Note: the PDK is modified. The flow below ran on ASAP7 with modified .lib files, in which the cells' delays, pin capacitances and power were randomly rescaled. The results are therefore not those of the original ASAP7. The other PDK files (.lef, .gds, wire RC) are unchanged.

### config.mk
export PLATFORM = asap7
export DESIGN_NAME = grf_mp_sb
export DESIGN_NICKNAME = d
export VERILOG_FILES = /design/src/rtl/grf_pkg.sv /design/src/rtl/grf_sb_cnt.sv /design/src/rtl/grf_mp_sb.sv
export SDC_FILE = /design/constraint.sdc
export NUM_CORES = 2
export LEC_CHECK = 0
export BUFFER_PORTS_ARGS = -buffer_cell BUFx2_ASAP7_75t_R
export CAP_MARGIN = 20
export CORE_ASPECT_RATIO = 0.6
export CORE_MARGIN = 1
export CORE_UTILIZATION = 64
export CORNER = TC
export CTS_CLUSTER_DIAMETER = 20
export DETAILED_ROUTE_END_ITERATION = 16
export PLACE_DENSITY = 0.92
export SLEW_MARGIN = 20
export SYNTH_ARGS = -nofsm -noshare
export SYNTH_HDL_FRONTEND = slang
export SYNTH_SLANG_ARGS = --single-unit
export TC_NLDM_LIB_FILES = /design/modified/asap7sc7p5t_AO_RVT_TT_nldm_211120.lib /design/modified/asap7sc7p5t_INVBUF_RVT_TT_nldm_220122.lib /design/modified/asap7sc7p5t_OA_RVT_TT_nldm_211120.lib /design/modified/asap7sc7p5t_SIMPLE_RVT_TT_nldm_211120.lib /design/modified/asap7sc7p5t_SEQ_RVT_TT_nldm_220123.lib
### constraint.sdc
# times in ps, capacitances in fF
create_clock -name clk -period 390 [get_ports clk]
set_input_delay 39 -clock clk [delete_from_list [all_inputs] [get_ports clk]]
set_output_delay 39 -clock clk [all_outputs]
set_load 2 [all_outputs]
### src/rtl/grf_pkg.sv
// Shared constants and packed-bus helpers for the GRF family.
package grf_pkg;

   localparam int unsigned GRF_DATA_W = 32;
   localparam int unsigned GRF_ADDR_W = 5;
   localparam int unsigned GRF_CNT_W  = 2;

   // Base bit of port idx within a packed bus of width-sized fields.
   function automatic int unsigned slice_base(input int unsigned idx, input int unsigned width);
      return idx * width;
   endfunction

endpackage

### src/rtl/grf_sb_cnt.sv
// Per-register pending-write counter: saturating up by one, down by up to
// NUM_WR retirements per cycle, with flush and overflow/underflow events.
module grf_sb_cnt
   import grf_pkg::*;
#(
   parameter int unsigned CNT_W = GRF_CNT_W,
   parameter int unsigned DEC_W = 2
) (
   input  logic             clk_i,
   input  logic             rst_ni,
   input  logic             en_i,
   input  logic             inc_i,
   input  logic [DEC_W-1:0] dec_i,
   input  logic             flush_i,
   output logic [CNT_W-1:0] count_o,
   output logic             ovf_o,
   output logic             unf_o
);

   localparam int unsigned SW = CNT_W + DEC_W + 1;
   localparam logic signed [SW-1:0] CNT_MAX = SW'((1 << CNT_W) - 1);

   logic [CNT_W-1:0]     count_q, count_d;
   logic signed [SW-1:0] sum;

   // Next count: flush wins; an overflowing increment is dropped, an
   // underflowing decrement clamps to zero.
   always_comb begin
      count_d = count_q;
      ovf_o   = 1'b0;
      unf_o   = 1'b0;
      sum     = $signed(SW'(count_q)) + $signed(SW'(inc_i)) - $signed(SW'(dec_i));
      if (flush_i) begin
         count_d = '0;
      end else if (en_i) begin
         if (sum > CNT_MAX) begin
            ovf_o   = 1'b1;
            count_d = count_q;
         end else if (sum[SW-1]) begin
            unf_o   = 1'b1;
            count_d = '0;
         end else begin
            count_d = sum[CNT_W-1:0];
         end
      end
   end

   // Counter state register.
   always_ff @(posedge clk_i or negedge rst_ni) begin
      if (!rst_ni) count_q <= '0;
      else         count_q <= count_d;
   end

   assign count_o = count_q;

endmodule

### src/rtl/grf_mp_sb.sv
// Multi-port register file with optional write-to-read bypass and an
// integrated per-register pending-write scoreboard.
module grf_mp_sb
   import grf_pkg::*;
#(
   parameter int unsigned DATA_W   = GRF_DATA_W,
   parameter int unsigned ADDR_W   = GRF_ADDR_W,
   parameter int unsigned NUM_RD   = 2,
   parameter int unsigned NUM_WR   = 2,
   parameter bit          BYPASS   = 1'b1,
   parameter bit          ZERO_REG = 1'b1,
   parameter int unsigned CNT_W    = GRF_CNT_W
) (
   input  logic                     clk,
   input  logic                     reset,
   input  logic [NUM_RD*ADDR_W-1:0] rd_addr,
   output logic [NUM_RD*DATA_W-1:0] rd_data,
   output logic [NUM_RD-1:0]        rd_pending,
   input  logic [NUM_WR-1:0]        wr_en,
   input  logic [NUM_WR*ADDR_W-1:0] wr_addr,
   input  logic [NUM_WR*DATA_W-1:0] wr_data,
   input  logic [NUM_WR-1:0]        wr_retire,
   input  logic                     alloc_en,
   input  logic [ADDR_W-1:0]        alloc_addr,
   input  logic                     flush,
   output logic                     sb_overflow,
   output logic                     sb_underflow
);

   localparam int unsigned NREG  = 1 << ADDR_W;
   localparam int unsigned DEC_W = $clog2(NUM_WR + 1);

   logic [DATA_W-1:0] mem_q [NREG];
   logic [DATA_W-1:0] mem_d [NREG];
   logic [CNT_W-1:0]  cnt   [NREG];
   logic [NREG-1:0]   ovf_evt, unf_evt;
   logic              ovf_q, ovf_d, unf_q, unf_d;

   // Write ports applied in ascending order so the highest index wins.
   always_comb begin : p_wr
      logic [ADDR_W-1:0] wa;
      mem_d = mem_q;
      for (int unsigned p = 0; p < NUM_WR; p++) begin
         wa = wr_addr[slice_base(p, ADDR_W) +: ADDR_W];
         if (wr_en[p] && !(ZERO_REG && (wa == '0)))
            mem_d[wa] = wr_data[slice_base(p, DATA_W) +: DATA_W];
      end
   end

   // Register array storage.
   always_ff @(posedge clk or negedge reset) begin
      if (!reset) begin
         for (int unsigned r = 0; r < NREG; r++) mem_q[r] <= '0;
      end else begin
         mem_q <= mem_d;
      end
   end

   for (genvar r = 0; r < NREG; r++) begin : g_sb
      logic             inc;
      logic [DEC_W-1:0] dec;

      // Allocation hit and number of retiring writes aimed at this register.
      always_comb begin
         inc = alloc_en && (alloc_addr == ADDR_W'(r));
         dec = '0;
         for (int unsigned p = 0; p < NUM_WR; p++) begin
            if (wr_en[p] && wr_retire[p] &&
                (wr_addr[slice_base(p, ADDR_W) +: ADDR_W] == ADDR_W'(r)))
               dec = dec + DEC_W'(1);
         end
      end

      grf_sb_cnt #(
         .CNT_W (CNT_W),
         .DEC_W (DEC_W)
      ) u_cnt (
         .clk_i   (clk),
         .rst_ni  (reset),
         .en_i    (!(ZERO_REG && (r == 0))),
         .inc_i   (inc),
         .dec_i   (dec),
         .flush_i (flush),
         .count_o (cnt[r]),
         .ovf_o   (ovf_evt[r]),
         .unf_o   (unf_evt[r])
      );
   end

   // Read ports: zero register, then bypass from the highest matching
   // write port, else stored value; pending drops early on the last retire.
   always_comb begin : p_rd
      logic [ADDR_W-1:0] ra, pa;
      logic [DATA_W-1:0] rv;
      logic [CNT_W-1:0]  cv;
      logic              ret, pend;
      rd_data    = '0;
      rd_pending = '0;
      for (int unsigned i = 0; i < NUM_RD; i++) begin
         ra  = rd_addr[slice_base(i, ADDR_W) +: ADDR_W];
         rv  = mem_q[ra];
         cv  = cnt[ra];
         ret = 1'b0;
         for (int unsigned p = 0; p < NUM_WR; p++) begin
            pa = wr_addr[slice_base(p, ADDR_W) +: ADDR_W];
            if (BYPASS && wr_en[p] && (pa == ra))
               rv = wr_data[slice_base(p, DATA_W) +: DATA_W];
            if (wr_en[p] && wr_retire[p] && (pa == ra))
               ret = 1'b1;
         end
         pend = (cv != '0);
         if (BYPASS && (cv == CNT_W'(1)) && ret) pend = 1'b0;
         if (ZERO_REG && (ra == '0)) begin
            rv   = '0;
            pend = 1'b0;
         end
         rd_data[slice_base(i, DATA_W) +: DATA_W] = rv;
         rd_pending[i] = pend;
      end
   end

   assign ovf_d = ovf_q | (|ovf_evt);
   assign unf_d = unf_q | (|unf_evt);

   // Sticky scoreboard error flags, cleared only by reset.
   always_ff @(posedge clk or negedge reset) begin
      if (!reset) begin
         ovf_q <= 1'b0;
         unf_q <= 1'b0;
      end else begin
         ovf_q <= ovf_d;
         unf_q <= unf_d;
      end
   end

   assign sb_overflow  = ovf_q;
   assign sb_underflow = unf_q;

endmodule

### asap7_excerpts/config.mk
# Some lines of asap7/config.mk
# The design's config.mk overrides what is set with ?=.
export DONT_USE_CELLS          = *x1p*_ASAP7* *xp*_ASAP7*
export DONT_USE_CELLS          += SDF* ICG*
export MIN_ROUTING_LAYER       ?= M2
export MIN_CLK_ROUTING_LAYER   ?= M4
export MAX_ROUTING_LAYER       ?= M7
### asap7_excerpts/tech.lef
# Some lines of asap7/lef/asap7_tech_1x_201209.lef
LAYER M1
  TYPE ROUTING ;
  DIRECTION VERTICAL ;
  PITCH 0.036 ;
  WIDTH 0.018 ;
END M1
LAYER M2
  TYPE ROUTING ;
  DIRECTION HORIZONTAL ;
  WIDTH 0.018 ;
  PITCH 0.045 0.036 ;
END M2
LAYER M3
  TYPE ROUTING ;
  DIRECTION VERTICAL ;
  PITCH 0.036 ;
  WIDTH 0.018 ;
END M3
LAYER M4
  TYPE ROUTING ;
  DIRECTION HORIZONTAL ;
  PITCH 0.048 ;
  WIDTH 0.024 ;
END M4
LAYER M5
  TYPE ROUTING ;
  DIRECTION VERTICAL ;
  PITCH 0.048 ;
  WIDTH 0.024 ;
END M5
LAYER M6
  TYPE ROUTING ;
  DIRECTION HORIZONTAL ;
  PITCH 0.064 ;
  WIDTH 0.032 ;
END M6
LAYER M7
  TYPE ROUTING ;
  DIRECTION VERTICAL ;
  PITCH 0.064 ;
  WIDTH 0.032 ;
  TYPE ROUTING ;
  DIRECTION VERTICAL ;
END M7
# Some lines of asap7/lef/asap7sc7p5t_28_R_1x_220121a.lef
SITE asap7sc7p5t
  CLASS CORE ;
  SIZE 0.054 BY 0.270 ;
END asap7sc7p5t
### asap7_excerpts/setRC.tcl
# Some lines of asap7/setRC.tcl
# Resistance in kohm and capacitance in fF, per um of wire. Final timing uses extracted values instead.
set_layer_rc -layer M2 -resistance 4.62311E-02 -capacitance 1.84542E-01
set_layer_rc -layer M3 -resistance 3.63251E-02 -capacitance 1.53955E-01
set_layer_rc -layer M4 -resistance 2.03083E-02 -capacitance 1.89434E-01
set_layer_rc -layer M5 -resistance 1.93005E-02 -capacitance 1.71593E-01
set_layer_rc -layer M6 -resistance 1.18619E-02 -capacitance 1.76146E-01
set_layer_rc -layer M7 -resistance 1.25311E-02 -capacitance 1.47030E-01
set_wire_rc -signal -resistance 3.23151E-02 -capacitance 1.73323E-01
set_wire_rc -clock -resistance 5.13971E-02 -capacitance 1.44549E-01
### asap7_excerpts/modified/cells.lib
/* modified .lib: these are not the original PDK's values */
/* Excerpt of the modified library that the flow read. It holds, for a selection of cell families,
   the type with the most instances after synthesis. Some cells of the worst setup path after layout
   are included. Delay tables are given for some arcs of that path, cut to the rows and columns near
   its slews and loads. Of an arc's conditions, only those that set its delay on the path are kept.
   The other tables are samples, cut to their first index points. Units and nominal conditions, the
   same in each file, are given once. Other cells, attributes and tables are omitted. */
/* /design/modified/asap7sc7p5t_AO_RVT_TT_nldm_211120.lib (modified) */
library (asap7sc7p5t_AO_RVT_TT_nldm_211120) {
  delay_model : table_lookup;
  capacitive_load_unit (1,ff);
  leakage_power_unit : "1pW";
  time_unit : "1ps";
  voltage_unit : "1V";
  nom_voltage : 0.7;
  lu_table_template (delay_template_7x7_x1) {
    variable_1 : input_net_transition;
    variable_2 : total_output_net_capacitance;
  }
  power_lut_template (power_template_7x7_x1) {
    variable_1 : input_transition_time;
    variable_2 : total_output_net_capacitance;
  }
  cell (AO221x1_ASAP7_75t_R) {
    area : 0.1458;
    leakage_power () {
      value : 217.051;
    }
    pin (Y) {
      direction : output;
      function : "(A1 * A2) + (B1 * B2) + (C)";
      timing () {
        related_pin : "A1";
        timing_sense : positive_unate;
        timing_type : combinational;
        cell_rise (delay_template_7x7_x1) {
          index_1 ("5, 10, 20");
          index_2 ("0.72, 1.44, 2.88");
          values ( \
            "16.5193, 18.9743, 23.1836", \
            "17.4488, 19.9017, 24.1107", \
            "19.5539, 22.0125, 26.2099" \
          );
        }
      }
      internal_power () {
        related_pin : "C";
        when : "(!A1 * !A2 * !B1 * !B2)";
        rise_power (power_template_7x7_x1) {
          index_1 ("5, 10, 20");
          index_2 ("0.72, 1.44");
          values ( \
            "0.158439, 0.16481", \
            "0.154632, 0.16073", \
            "0.147228, 0.151557" \
          );
        }
      }
    }
    pin (A1) {
      direction : input;
      capacitance : 0.457753;
      rise_capacitance : 0.450973;
      fall_capacitance : 0.457753;
    }
    pin (A2) {
      direction : input;
      capacitance : 0.424478;
      rise_capacitance : 0.42233;
      fall_capacitance : 0.424478;
    }
    pin (B1) {
      direction : input;
      capacitance : 0.502301;
      rise_capacitance : 0.502116;
      fall_capacitance : 0.502301;
    }
    pin (B2) {
      direction : input;
      capacitance : 0.470405;
      rise_capacitance : 0.470405;
      fall_capacitance : 0.465023;
    }
    pin (C) {
      direction : input;
      capacitance : 0.467208;
      rise_capacitance : 0.460994;
      fall_capacitance : 0.467208;
    }
  }
}
/* /design/modified/asap7sc7p5t_INVBUF_RVT_TT_nldm_220122.lib (modified) */
library (asap7sc7p5t_INVBUF_RVT_TT_nldm_211120) {
  lu_table_template (delay_template_7x7_x1) {
    variable_1 : input_net_transition;
    variable_2 : total_output_net_capacitance;
  }
  cell (BUFx2_ASAP7_75t_R) {
    area : 0.0729;
    leakage_power () {
      value : 214.189;
    }
    pin (Y) {
      direction : output;
      function : "A";
    }
    pin (A) {
      direction : input;
      capacitance : 0.715934;
      rise_capacitance : 0.715934;
      fall_capacitance : 0.715868;
    }
  }
  cell (BUFx3_ASAP7_75t_R) {
    area : 0.08748;
    pin (Y) {
      direction : output;
      function : "A";
      timing () {
        related_pin : "A";
        timing_sense : positive_unate;
        timing_type : combinational;
        cell_fall (delay_template_7x7_x1) {
          index_1 ("5, 10");
          index_2 ("1.44, 2.88, 5.76");
          values ( \
            "17.1387, 19.4327, 23.3042", \
            "18.8829, 21.1834, 25.0533" \
          );
        }
      }
    }
    pin (A) {
      direction : input;
      capacitance : 0.843651;
      rise_capacitance : 0.843651;
      fall_capacitance : 0.843618;
    }
  }
  cell (INVx1_ASAP7_75t_R) {
    area : 0.04374;
    leakage_power () {
      value : 74.6918;
    }
    pin (Y) {
      direction : output;
      function : "!A";
      timing () {
        related_pin : "A";
        timing_sense : negative_unate;
        timing_type : combinational;
        cell_rise (delay_template_7x7_x1) {
          index_1 ("5, 10");
          index_2 ("0.72, 1.44, 2.88");
          values ( \
            "5.52572, 7.873, 12.4604", \
            "6.95949, 9.29272, 13.8503" \
          );
        }
      }
    }
    pin (A) {
      direction : input;
      capacitance : 0.762511;
      rise_capacitance : 0.762511;
      fall_capacitance : 0.762166;
    }
  }
}
/* /design/modified/asap7sc7p5t_OA_RVT_TT_nldm_211120.lib (modified) */
library (asap7sc7p5t_OA_RVT_TT_nldm_211120) {
  lu_table_template (delay_template_7x7_x1) {
    variable_1 : input_net_transition;
    variable_2 : total_output_net_capacitance;
  }
  power_lut_template (power_template_7x7_x1) {
    variable_1 : input_transition_time;
    variable_2 : total_output_net_capacitance;
  }
  cell (OA211x2_ASAP7_75t_R) {
    area : 0.11664;
    pin (Y) {
      direction : output;
      function : "(A1 * B * C) + (A2 * B * C)";
      timing () {
        related_pin : "B";
        timing_sense : positive_unate;
        timing_type : combinational;
        when : "(A1 * A2 * C)";
        cell_fall (delay_template_7x7_x1) {
          index_1 ("10, 20, 40");
          index_2 ("1.44, 2.88");
          values ( \
            "24.6797, 27.3883", \
            "26.891, 29.5865", \
            "31.9776, 34.6375" \
          );
        }
      }
    }
    pin (A1) {
      direction : input;
      capacitance : 0.47833;
      rise_capacitance : 0.473461;
      fall_capacitance : 0.47833;
    }
    pin (A2) {
      direction : input;
      capacitance : 0.50657;
      rise_capacitance : 0.506318;
      fall_capacitance : 0.50657;
    }
    pin (B) {
      direction : input;
      capacitance : 0.385936;
      rise_capacitance : 0.385936;
      fall_capacitance : 0.379798;
    }
    pin (C) {
      direction : input;
      capacitance : 0.396365;
      rise_capacitance : 0.396365;
      fall_capacitance : 0.387939;
    }
  }
  cell (OA21x2_ASAP7_75t_R) {
    area : 0.10206;
    leakage_power () {
      value : 184.935;
    }
    pin (Y) {
      direction : output;
      function : "(A1 * B) + (A2 * B)";
      internal_power () {
        related_pin : "B";
        when : "(!A1 * A2)";
        rise_power (power_template_7x7_x1) {
          index_1 ("5, 10, 20");
          index_2 ("1.44, 2.88, 5.76");
          values ( \
            "0.209391, 0.21951, 0.229776", \
            "0.204927, 0.214741, 0.225269", \
            "0.199882, 0.204426, 0.215861" \
          );
        }
      }
    }
    pin (A1) {
      direction : input;
      capacitance : 0.54359;
      rise_capacitance : 0.536202;
      fall_capacitance : 0.54359;
    }
    pin (A2) {
      direction : input;
      capacitance : 0.573193;
      rise_capacitance : 0.572246;
      fall_capacitance : 0.573193;
    }
    pin (B) {
      direction : input;
      capacitance : 0.561201;
      rise_capacitance : 0.561201;
      fall_capacitance : 0.553809;
    }
  }
}
/* /design/modified/asap7sc7p5t_SIMPLE_RVT_TT_nldm_211120.lib (modified) */
library (asap7sc7p5t_SIMPLE_RVT_TT_nldm_211120) {
  lu_table_template (delay_template_7x7_x1) {
    variable_1 : input_net_transition;
    variable_2 : total_output_net_capacitance;
  }
  cell (AND2x2_ASAP7_75t_R) {
    area : 0.08748;
    leakage_power () {
      value : 139.301;
    }
    pin (Y) {
      direction : output;
      function : "(A * B)";
    }
    pin (A) {
      direction : input;
      capacitance : 0.63799;
      rise_capacitance : 0.63799;
      fall_capacitance : 0.620536;
    }
    pin (B) {
      direction : input;
      capacitance : 0.694745;
      rise_capacitance : 0.694353;
      fall_capacitance : 0.694745;
    }
  }
  cell (AND3x1_ASAP7_75t_R) {
    area : 0.08748;
    pin (Y) {
      direction : output;
      function : "(A * B * C)";
      timing () {
        related_pin : "B";
        timing_sense : positive_unate;
        timing_type : combinational;
        cell_fall (delay_template_7x7_x1) {
          index_1 ("10, 20, 40");
          index_2 ("0.72, 1.44, 2.88");
          values ( \
            "10.3069, 11.9916, 15.071", \
            "12.4477, 14.1363, 17.2201", \
            "15.666, 17.4166, 20.5701" \
          );
        }
      }
    }
    pin (A) {
      direction : input;
      capacitance : 0.778477;
      rise_capacitance : 0.777615;
      fall_capacitance : 0.778477;
    }
    pin (B) {
      direction : input;
      capacitance : 0.72998;
      rise_capacitance : 0.72998;
      fall_capacitance : 0.714253;
    }
    pin (C) {
      direction : input;
      capacitance : 0.729023;
      rise_capacitance : 0.729023;
      fall_capacitance : 0.711846;
    }
  }
  cell (MAJx2_ASAP7_75t_R) {
    area : 0.13122;
    leakage_power () {
      value : 220.238;
    }
    pin (Y) {
      direction : output;
      function : "(A * B) + (A * C) + (B * C)";
      timing () {
        related_pin : "A";
        timing_sense : positive_unate;
        timing_type : combinational;
        cell_rise (delay_template_7x7_x1) {
          index_1 ("5, 10, 20");
          index_2 ("1.44, 2.88, 5.76");
          values ( \
            "17.2271, 20.284, 25.4744", \
            "18.3998, 21.4506, 26.6408", \
            "20.9713, 24.0102, 29.1997" \
          );
        }
      }
    }
    pin (A) {
      direction : input;
      capacitance : 0.824713;
      rise_capacitance : 0.824211;
      fall_capacitance : 0.824713;
    }
    pin (B) {
      direction : input;
      capacitance : 1.55624;
      rise_capacitance : 1.5439;
      fall_capacitance : 1.55624;
    }
    pin (C) {
      direction : input;
      capacitance : 1.32343;
      rise_capacitance : 1.32343;
      fall_capacitance : 1.32229;
    }
  }
  cell (NAND2x1_ASAP7_75t_R) {
    area : 0.08748;
    leakage_power () {
      value : 147.802;
    }
    pin (Y) {
      direction : output;
      function : "(!A) + (!B)";
      timing () {
        related_pin : "A";
        timing_sense : negative_unate;
        timing_type : combinational;
        cell_fall (delay_template_7x7_x1) {
          index_1 ("20, 40, 80");
          index_2 ("0.72, 1.44");
          values ( \
            "7.55206, 9.33004", \
            "9.3879, 11.5795", \
            "11.5625, 14.5642" \
          );
        }
      }
    }
    pin (A) {
      direction : input;
      capacitance : 1.03969;
      rise_capacitance : 1.03969;
      fall_capacitance : 1.00167;
    }
    pin (B) {
      direction : input;
      capacitance : 1.03985;
      rise_capacitance : 1.03829;
      fall_capacitance : 1.03985;
    }
  }
  cell (NOR2x1_ASAP7_75t_R) {
    area : 0.08748;
    leakage_power () {
      value : 127.197;
    }
    pin (Y) {
      direction : output;
      function : "(!A * !B)";
      timing () {
        related_pin : "A";
        timing_sense : negative_unate;
        timing_type : combinational;
        cell_rise (delay_template_7x7_x1) {
          index_1 ("5, 10, 20");
          index_2 ("0.72, 1.44, 2.88");
          values ( \
            "10.2557, 13.356, 19.4637", \
            "11.9173, 15.042, 21.1814", \
            "14.5553, 18.0323, 24.2046" \
          );
        }
      }
    }
    pin (A) {
      direction : input;
      capacitance : 1.06144;
      rise_capacitance : 1.02157;
      fall_capacitance : 1.06144;
    }
    pin (B) {
      direction : input;
      capacitance : 1.07821;
      rise_capacitance : 1.07821;
      fall_capacitance : 1.07559;
    }
  }
  cell (OR3x1_ASAP7_75t_R) {
    area : 0.08748;
    leakage_power () {
      value : 168.925;
    }
    pin (Y) {
      direction : output;
      function : "(A) + (B) + (C)";
    }
    pin (A) {
      direction : input;
      capacitance : 0.739386;
      rise_capacitance : 0.739386;
      fall_capacitance : 0.736765;
    }
    pin (B) {
      direction : input;
      capacitance : 0.691328;
      rise_capacitance : 0.677179;
      fall_capacitance : 0.691328;
    }
    pin (C) {
      direction : input;
      capacitance : 0.691685;
      rise_capacitance : 0.676216;
      fall_capacitance : 0.691685;
    }
  }
  cell (OR3x2_ASAP7_75t_R) {
    area : 0.10206;
    pin (Y) {
      direction : output;
      function : "(A) + (B) + (C)";
      timing () {
        related_pin : "B";
        timing_sense : positive_unate;
        timing_type : combinational;
        cell_fall (delay_template_7x7_x1) {
          index_1 ("5, 10, 20");
          index_2 ("2.88, 5.76");
          values ( \
            "24.9586, 29.265", \
            "25.721, 30.0222", \
            "27.2644, 31.5746" \
          );
        }
      }
    }
    pin (A) {
      direction : input;
      capacitance : 0.739325;
      rise_capacitance : 0.739325;
      fall_capacitance : 0.738396;
    }
    pin (B) {
      direction : input;
      capacitance : 0.68889;
      rise_capacitance : 0.674676;
      fall_capacitance : 0.68889;
    }
    pin (C) {
      direction : input;
      capacitance : 0.725588;
      rise_capacitance : 0.711119;
      fall_capacitance : 0.725588;
    }
  }
  cell (TIEHIx1_ASAP7_75t_R) {
    area : 0.04374;
    leakage_power () {
      value : 1.58707;
    }
    pin (H) {
      direction : output;
      function : "1";
    }
  }
  cell (XNOR2x2_ASAP7_75t_R) {
    area : 0.16038;
    leakage_power () {
      value : 373.728;
    }
    pin (Y) {
      direction : output;
      function : "(A * B) + (!A * !B)";
      timing () {
        related_pin : "A";
        timing_sense : positive_unate;
        timing_type : combinational;
        when : "B";
        cell_rise (delay_template_7x7_x1) {
          index_1 ("5, 10");
          index_2 ("1.44, 2.88, 5.76");
          values ( \
            "22.3441, 26.115, 32.5908", \
            "23.5222, 27.2926, 33.7697" \
          );
        }
      }
    }
    pin (A) {
      direction : input;
      capacitance : 1.31308;
      rise_capacitance : 1.30733;
      fall_capacitance : 1.31308;
    }
    pin (B) {
      direction : input;
      capacitance : 1.26947;
      rise_capacitance : 1.26947;
      fall_capacitance : 1.12829;
    }
  }
}
/* /design/modified/asap7sc7p5t_SEQ_RVT_TT_nldm_220123.lib (modified) */
library (asap7sc7p5t_SEQ_RVT_TT_nldm_220123) {
  lu_table_template (delay_template_7x7) {
    variable_1 : input_net_transition;
    variable_2 : total_output_net_capacitance;
  }
  power_lut_template (passive_power_template_7x1) {
    variable_1 : input_transition_time;
  }
  cell (DFFASRHQNx1_ASAP7_75t_R) {
    area : 0.37908;
    leakage_power () {
      value : 568.453;
    }
    pin (QN) {
      direction : output;
      function : "IQN";
      timing () {
        related_pin : "CLK";
        timing_sense : non_unate;
        timing_type : rising_edge;
        cell_rise (delay_template_7x7) {
          index_1 ("20, 40, 80");
          index_2 ("2.88, 5.76");
          values ( \
            "75.0005, 90.0908", \
            "80.9648, 96.0594", \
            "89.4204, 104.515" \
          );
        }
      }
    }
    pin (CLK) {
      direction : input;
      capacitance : 0.486044;
      rise_capacitance : 0.486044;
      fall_capacitance : 0.484151;
      internal_power () {
        when : "(!D * !RESETN * !SETN * !QN)";
        rise_power (passive_power_template_7x1) {
          index_1 ("5, 10, 20");
          values ( \
            "0.277695, 0.274672, 0.269597" \
          );
        }
      }
    }
    pin (D) {
      direction : input;
      capacitance : 0.589763;
      rise_capacitance : 0.589763;
      fall_capacitance : 0.586693;
    }
    pin (RESETN) {
      direction : input;
      capacitance : 0.776779;
      rise_capacitance : 0.776779;
      fall_capacitance : 0.77419;
    }
    pin (SETN) {
      direction : input;
      capacitance : 1.13342;
      rise_capacitance : 1.1311;
      fall_capacitance : 1.13342;
    }
    ff (IQN,IQNN) {
      clear : "!SETN";
      clocked_on : "CLK";
      next_state : "!D";
      preset : "!RESETN";
    }
  }
}
(results with the modified .lib)
==> Yosys cells after proc, flatten, opt, wreduce, memory -nomap -nowiden <==
Index checks and enable logic that the tools add are counted.
{ "word_totals": {"wordCells": 794, "register_bits": 1088} }
{ "classes": {"add_sub_neg": 93, "n_reduce_logical": 119, "n_bitwise": 6, "mux": 344, "n_eq_ne": 130, "n_lt_le_gt_ge": 37} }
{ "ops": {"columns": ["op", "n"], "rows": [
  ["$bwmux 1024", 2],
  ["$mux 1024", 2],
  ["$mux 32", 12],
  ["$bmux 32 s5", 2],
  ["$demux 32 s5", 2],
  ["$mux 2", 128],
  ["$eq 5x5->1 const B", 48],
  ["$mux 1", 194],
  ["$gt 5x3->1 const B", 31],
  ["$sub 5x3->5", 31],
  ["$eq 5x4->1 const B", 24],
  ["$logic_and 1x1->1", 109],
  ["$add 2x1->3", 31],
  ["$add 2x1->2 const B", 31],
  ["$ne 2x2->1 const B", 31],
  ["$reduce_or 31->1", 2],
  ["$eq 5x3->1 const B", 12],
  ["$eq 5x2->1 const B", 6],
  ["$ge 6x6->1 const B", 4],
  ["$not 5->6", 4],
  ["$bmux 2 s5", 2],
  ["$eq 5x5->1", 4],
  ["$logic_not 5->1", 4],
  ["$eq 5x1->1 const B", 3],
  ["other kinds (5)", 10]
]} }

==> Logic depth before layout (Yosys ltp) <==
{ "depth": {"ltp_word": 11, "mapped_depth": 14, "depth_no_buf": 12} }

==> Hierarchy <==
Synthesis repeated with hierarchy kept, for this count alone.
{ "hier_totals": {"hier_cells": 10049, "area_unflattened_um2": 1293.479} }
{ "by_module_without_submodules": {"columns": ["module", "area_each_um2", "cells_per_inst", "n_inst"], "rows": [
  ["grf_mp_sb", 1185.704, 9153, 1],
  ["grf_sb_cnt", 3.368, 28, 32]
]} }

==> Least setup slack after synthesis <==
Ideal clock, no wire load.
{ "synth_path": {"path_type": "input -> register", "start": "input port wr_addr[0]", "end": "register ovf_q (netlist: sb_overflow)", "path_slack_ps": 39.4, "cell_stages": 13, "setup_time_ps": 8.1, "required_ps": 381.9, "arrival_ps": 342.5, "cell_sequence": "BUFx3 NOR2x1 AND4x1 BUFx3 BUFx2 INVx1 OR3x1 FAx1 OR5x1 AND4x1 AND5x1 AND4x1 NAND2x1"} }
{ "synth_between": {"elab_chain_len": 11, "elab_cells_between_ends": 281} }
{ "synth_rtl": {"columns": ["item", "line", "rtl"], "rows": [
  ["start: declaration", "grf_mp_sb.sv:20", "input logic [NUM_WR*ADDR_W-1:0] wr_addr,"],
  ["$eq 5x1->1, or another cell as far along", "grf_mp_sb.sv:69", "(wr_addr[slice_base(p, ADDR_W) +: ADDR_W] == ADDR_W'(r)))"],
  ["$logic_and 1x1->1", "grf_mp_sb.sv:68", "if (wr_en[p] && wr_retire[p] &&"],
  ["$mux 1", "grf_mp_sb.sv:68", null],
  ["$add 2x1->2", "grf_mp_sb.sv:70", "dec = dec + DEC_W'(1);"],
  ["$mux 2", "grf_mp_sb.sv:68", null],
  ["$sub 5x3->5", "grf_sb_cnt.sv:32", "sum = $signed(SW'(count_q)) + $signed(SW'(inc_i)) - $signed(SW'(dec_i));"],
  ["$gt 5x3->1", "grf_sb_cnt.sv:36", "if (sum > CNT_MAX) begin"],
  ["$mux 1", "grf_sb_cnt.sv:36", null],
  ["$mux 1", "grf_sb_cnt.sv:33", "if (flush_i) begin"],
  ["$reduce_or 31->1 *", "grf_mp_sb.sv:122", "assign ovf_d = ovf_q | (|ovf_evt);"],
  ["$or 1x1->1 *", "grf_mp_sb.sv:122", null],
  ["via ovf_d", "grf_mp_sb.sv:37", "logic ovf_q, ovf_d, unf_q, unf_d;"],
  ["end signal: assignment", "grf_mp_sb.sv:131", "ovf_q <= ovf_d;"],
  ["end: declaration", "grf_mp_sb.sv:37", null]
]} }
The timed path passes the listed nets; every way through them passes the cells marked *.
A chain may end at the register's enable or synchronous reset.

==> Worst setup path in the final report <==
{ "layout_path": {"start": "register mem_q[144] (netlist name)", "end": "output port rd_data[16]"} }
{ "layout_between": {"elab_chain_len": 6} }
{ "layout_rtl": {"columns": ["item", "line", "rtl"], "rows": [
  ["start: declaration", "grf_mp_sb.sv:33", "logic [DATA_W-1:0] mem_q [NREG];"],
  ["start signal: assignment", "grf_mp_sb.sv:55", "mem_q <= mem_d;"],
  ["$bmux 32 s5", "grf_mp_sb.sv:101", "rv = mem_q[ra];"],
  ["$mux 32 (not written as such) (2 in series)", "grf_mp_sb.sv:101", null],
  ["$mux 32 (2 in series)", "grf_mp_sb.sv:106", "if (BYPASS && wr_en[p] && (pa == ra))"],
  ["$mux 32", "grf_mp_sb.sv:113", "if (ZERO_REG && (ra == '0)) begin"],
  ["end: declaration", "grf_mp_sb.sv:17", "output logic [NUM_RD*DATA_W-1:0] rd_data,"]
]} }
Every way passes these cells. The select of a mux whose other input is x is not followed.

==> The excerpt's cells in the synthesized netlist <==
{ "synth_cell_usage": {"columns": ["cell", "n", "area_um2"], "rows": [
  ["OA21x2", 1123, 114.613],
  ["NOR2x1", 1079, 94.391],
  ["DFFASRHQNx1", 1056, 400.308],
  ["AO221x1", 991, 144.488],
  ["BUFx2", 989, 72.098],
  ["OA211x2", 740, 86.314],
  ["NAND2x1", 701, 61.323],
  ["INVx1", 499, 21.826],
  ["AND2x2", 464, 40.591],
  ["OR3x1", 226, 19.770],
  ["BUFx3", 141, 12.335],
  ["AND3x1", 139, 12.160],
  ["XNOR2x2", 78, 12.510],
  ["MAJx2", 33, 4.330],
  ["TIEHIx1", 1, 0.044],
  ["types not in the excerpt (34)", 1379, 149.532],
  ["all cells", 9639, 1246.634]
]} }

==> Worst setup path after layout, arc by arc <==
Loads are pin plus wire capacitance. Wire resistance can move a delay away from a plain table lookup.
{ "layout_path_start": {"path_type": "register -> output", "launch_clock_arrival_ps": 113.8} }
{ "layout_path_arcs": {"columns": ["cell", "arc", "edge_in_out", "input_wire_delay_ps", "in_slew_ps", "fanout", "load_cap_fF", "arc_delay_ps"], "rows": [
  ["DFFASRHQNx1", "CLK to QN", "rise to rise", 0.0, 24.2, 3, 3.76, 80.7],
  ["NAND2x1", "A to Y", "rise to fall", 0.3, 51.2, 1, 0.73, 10.0],
  ["OA211x2", "B to Y", "fall to fall", 0.1, 11.1, 1, 0.83, 23.8],
  ["OA21x2", "A2 to Y", "fall to fall", 0.1, 8.9, 1, 0.76, 15.5],
  ["OR4x1", "B to Y", "fall to fall", 0.1, 7.3, 1, 1.52, 25.4],
  ["OA211x2", "B to Y", "fall to fall", 0.2, 13.1, 1, 0.76, 24.1],
  ["OR3x2", "B to Y", "fall to fall", 0.1, 9.8, 1, 4.60, 27.5],
  ["AND3x1", "B to Y", "fall to fall", 1.8, 19.8, 1, 1.31, 13.7],
  ["BUFx3", "A to Y", "fall to fall", 0.1, 9.1, 1, 3.11, 21.0]
]} }
{ "layout_capture": {"arrival_ps": 358.7, "required_ps": 351.0, "path_slack_ps": -7.7} }

(results with the modified .lib)
==> summary.md <==
| Metric | Value |
|---|---|
| Status | `complete, but fails checks` |
| Failing checks | `setup timing` |
| Clock sink total | `roughly 1100` |
| Max cap viols | `0` |
| Endpoints failing hold | `0` |
| GPL Wtd Cong | `0.694` |
| Post-route ant nets | `0` |
| Highest clock rate | `2510 MHz` |
| #FFs+latches synth | `1056` |
| I/O pin count | `165` |
| Setup-failing EPs final | `9` |
| Commonest non-fill, non-tap cell in the layout | `OA21x2` |
| Crit path required time | `351 ps` |
| Largest net degree at the start of global routing | `93` |
| Worst slew margin | `0.156` |
| TritonCTS clock tree | `built` |
| Die ar. | `2130 um2` |
| Critical Path AT | `359 ps` |
| I/O Buffers | `164` |
| M3 wire length | `19600 um` |
| Placed cell count | `approximately 11000` |
| Reg area | `400 um2` |
| Final cycle utilization of the critical path | `1.02` |
| Worst-case hold path end point | `mem_q[139]$_DFF_PN0_` |
| Total grt overflow | `0` |
| Mean number of vias per cell | `about 11` |
| M2 wire length | `9080 um` |
| Tot Pwr | `between 15 and 20 mW` |
| R2R Path Start | `g_sb[29].u_cnt.count_o[0]$_DFFE_PN0P_` |
| Max clock buf depth | `3` |
| Post-Syn Instances | `9639` |
| Routed wire length | `between 40000 and 50000 um` |
| Yosys Warn Count | `1` |
| Die Width | `59.0 um` |
| TritonRoute pass-1 iters | `8` |
| Synth cell types | `approximately 50` |
| Flop-to-flop setup slack | `around 47 ps` |
| Share of cells above drive strength 1 | `0.352` |
| Routed WL per cell | `roughly 4.4 um` |
| Worst Setup Path Type | `reg2out` |
| Initial Util | `0.644` |
| Fill cells | `8491` |
| Most frequent cells in the layout | `1123 x OA21x2, 1079 x NOR2x1, 1056 x DFFASRHQNx1, 1056 x TIEHIx1, 991 x AO221x1` |
| TNS Setup | `-23.7 ps` |
| Min Tclk post-route | `398 ps` |
| Hpwl dp | `30100 um` |
| Maximum vdd drop | `~8300 uV` |
| Later-pin clock latency in the skew report | `110 ps` |
| Worst Max-Slew Pin Slew | `between 200 and 300 ps` |
| Asr flop ratio synth | `1.00` |
| Area delta synth->final | `6.99%` |
| Die height | `36.2 um` |
| Seq/Total Area, Yosys | `0.321` |
| Nets | `10700` |
| Synth Flop Type | `DFFASRHQNx1` |
| Drt drc | `0` |
| Area taken by multi-input logic gates | `731 um2` |
| CTS clk-pin slew, worst paths | `24 ps` |
| Layout Skew | `6.87 ps` |
| Worst Path Max Fanout | `3` |
| Post-Layout Cell Count | `about 11000` |
| Worst setup margin | `-7.68 ps` |
| Initial drt markers | `7206` |
| Worst slack, placed | `17.3 ps` |
| RSZ-0062 raised after global routing | `true` |
| P_leak | `1480 nW` |
| Global-route wire length before repair | `~66000 um` |
| Gr usage total | `0.259` |
| Vias in the first global route | `around 100000` |
| Ant. Diodes | `0` |
| RR Endpoint | `sb_underflow$_DFF_PN0_` |
| CTS root buf | `BUFx16f` |
| Total CTS buffers | `44` |
| Reg2Reg Depth | `9` |
| Hold Path Origin | `wr_data[43]` |
| Power density cells | `between 10000 and 15000 nW/um2` |
| Startpoint types | `flop` |
| Core Box Area | `approximately 1900 um2` |
| Worst Hold Class | `in2reg` |
| M4 WL post-DR | `14800 um` |
| H-tree depth | `2` |
| Syn_area_per_cell | `0.129 um2` |
| Endpoint class of the critical path | `primary output` |
| Routed vias | `119000` |
| Cell Rows | `126` |
| Cell area after synthesis | `~1200 um2` |
| Worst Hold Depth | `5` |
| Final max-slew violation count | `0` |
## worst max path at each step
stage / cells past startpoint / startpoint / end / slack, ps
5_1_grt: 8 / mem_q[144]$_DFF_PN0_ / rd_data[16] / -17
3_3_place_gp: 9 / rd_addr[6] / rd_data[33] / 21
4_1_cts: 8 / mem_q[649]$_DFF_PN0_ / rd_data[41] / -21
6_report: 8 / mem_q[144]$_DFF_PN0_ / rd_data[16] / -8
3_5_place_dp: 11 / wr_addr[8] / g_sb[22].u_cnt.count_o[0]$_DFFE_PN0P_ / 17
2_1_floorplan: 13 / wr_addr[0] / sb_overflow$_DFF_PN0_ / 39
## per-stage QoR
stage | instance area (um2) | utilization | hold slack (ps)
finish | 1330 | 0.689 | 12.2
global route | 1330 | 0.689 | 4.81
CTS | 1330 | 0.687 | 0.0157
detailed placement | 1280 | 0.661 | 52.7
global placement | 1280 | 0.661 | 52.5
floorplan | 1290 | - | 16.4
## area by class of cell
cell class / count / share of cell area
sequential: 1056 / 0.300
clock inverter: 25 / 0.00184
tap: 380 / 0.00831
clock buffer: 57 / 0.0151
multi-input combinational: 6884 / 0.548
timing repair buffer: 1004 / 0.0751
tie: 1056 / 0.0346
inverter: 503 / 0.0167
## timing repair
| item | CTS | global route |
|---|---|---|
| endpoints found under the setup margin | 49 | 26 |
| pin swaps | 125 | 25 |
| setup buffers | 107 | 27 |
| hold buffers | 208 | 0 |
| gates resized for setup | 98 | 5 |
| hold endpoints to repair | 989 | 0 |
## kinds of logic (layout without fill, tap and decap cells)
family / Yosys count / in the layout / synth area share
compound gates: 3780 / 3780 / 0.354
xor+xnor: 119 / 119 / 0.0153
fa+ha+maj: 64 / 64 / 0.00855
buf+inv: 1698 / 1589 / 0.0924
flops: 1056 / 1056 / 0.321
other cells: 1 / 1056 / 0.0000351
simple gates: 2921 / 2921 / 0.209
## registers in the layout, indices dropped and copies added (netlist names)
signal,cells
sb_underflow,1
mem_q,992
sb_overflow,1
g_sb.u_cnt.count_o,62
## report_power, final
group	total, mW	switching, mW	internal [mW]
clock	3.28	1.29	1.99
combinational	6.88	2.37	4.51
sequential	5.22	0.972	4.25
total	15.4	4.63	10.7
## cells in the mapped netlist (31+ instances only)
library cell | number | area share
AND2x2 | 464 | 0.033
AND3x1 | 139 | 0.0098
AO21x1 | 619 | 0.043
AO221x1 | 991 | 0.12
AO22x1 | 51 | 0.0054
AO32x1 | 38 | 0.0036
AOI22x1 | 75 | 0.0088
BUFx2 | 989 | 0.058
BUFx3 | 141 | 0.0099
BUFx4f | 40 | 0.0037
DFFASRHQNx1 | 1056 | 0.32
FAx1 | 31 | 0.0051
INVx1 | 499 | 0.018
MAJx2 | 33 | 0.0035
NAND2x1 | 701 | 0.049
NOR2x1 | 1079 | 0.076
OA211x2 | 740 | 0.069
OA21x2 | 1123 | 0.092
OAI21x1 | 69 | 0.0065
OR2x2 | 122 | 0.0086
OR3x1 | 226 | 0.016
OR4x1 | 105 | 0.0086
OR5x1 | 34 | 0.0032
XNOR2x2 | 78 | 0.010
XOR2x2 | 38 | 0.0049
## routing by layer
metal | track usage | vias to the layer above | part of all wire
M5 | 0.116 | 825 | 0.091
M3 | 0.459 | 21100 | 0.40
M4 | 0.219 | 4640 | 0.30
M7 | 0 | - | 0.00062
M2 | 0.504 | 57300 | 0.19
M1 | - | 35500 | -
M6 | 0.000779 | 24 | 0.015
## critical path, cell delays in order (launching register included)
cell	delay [ps]
DFFASRHQNx1	81
NAND2x1	10
OA211x2	24
OA21x2	16
OR4x1	25
OA211x2	24
OR3x2	28
AND3x1	14
BUFx3	21
Note: power is estimated with default switching activity, not from simulation.
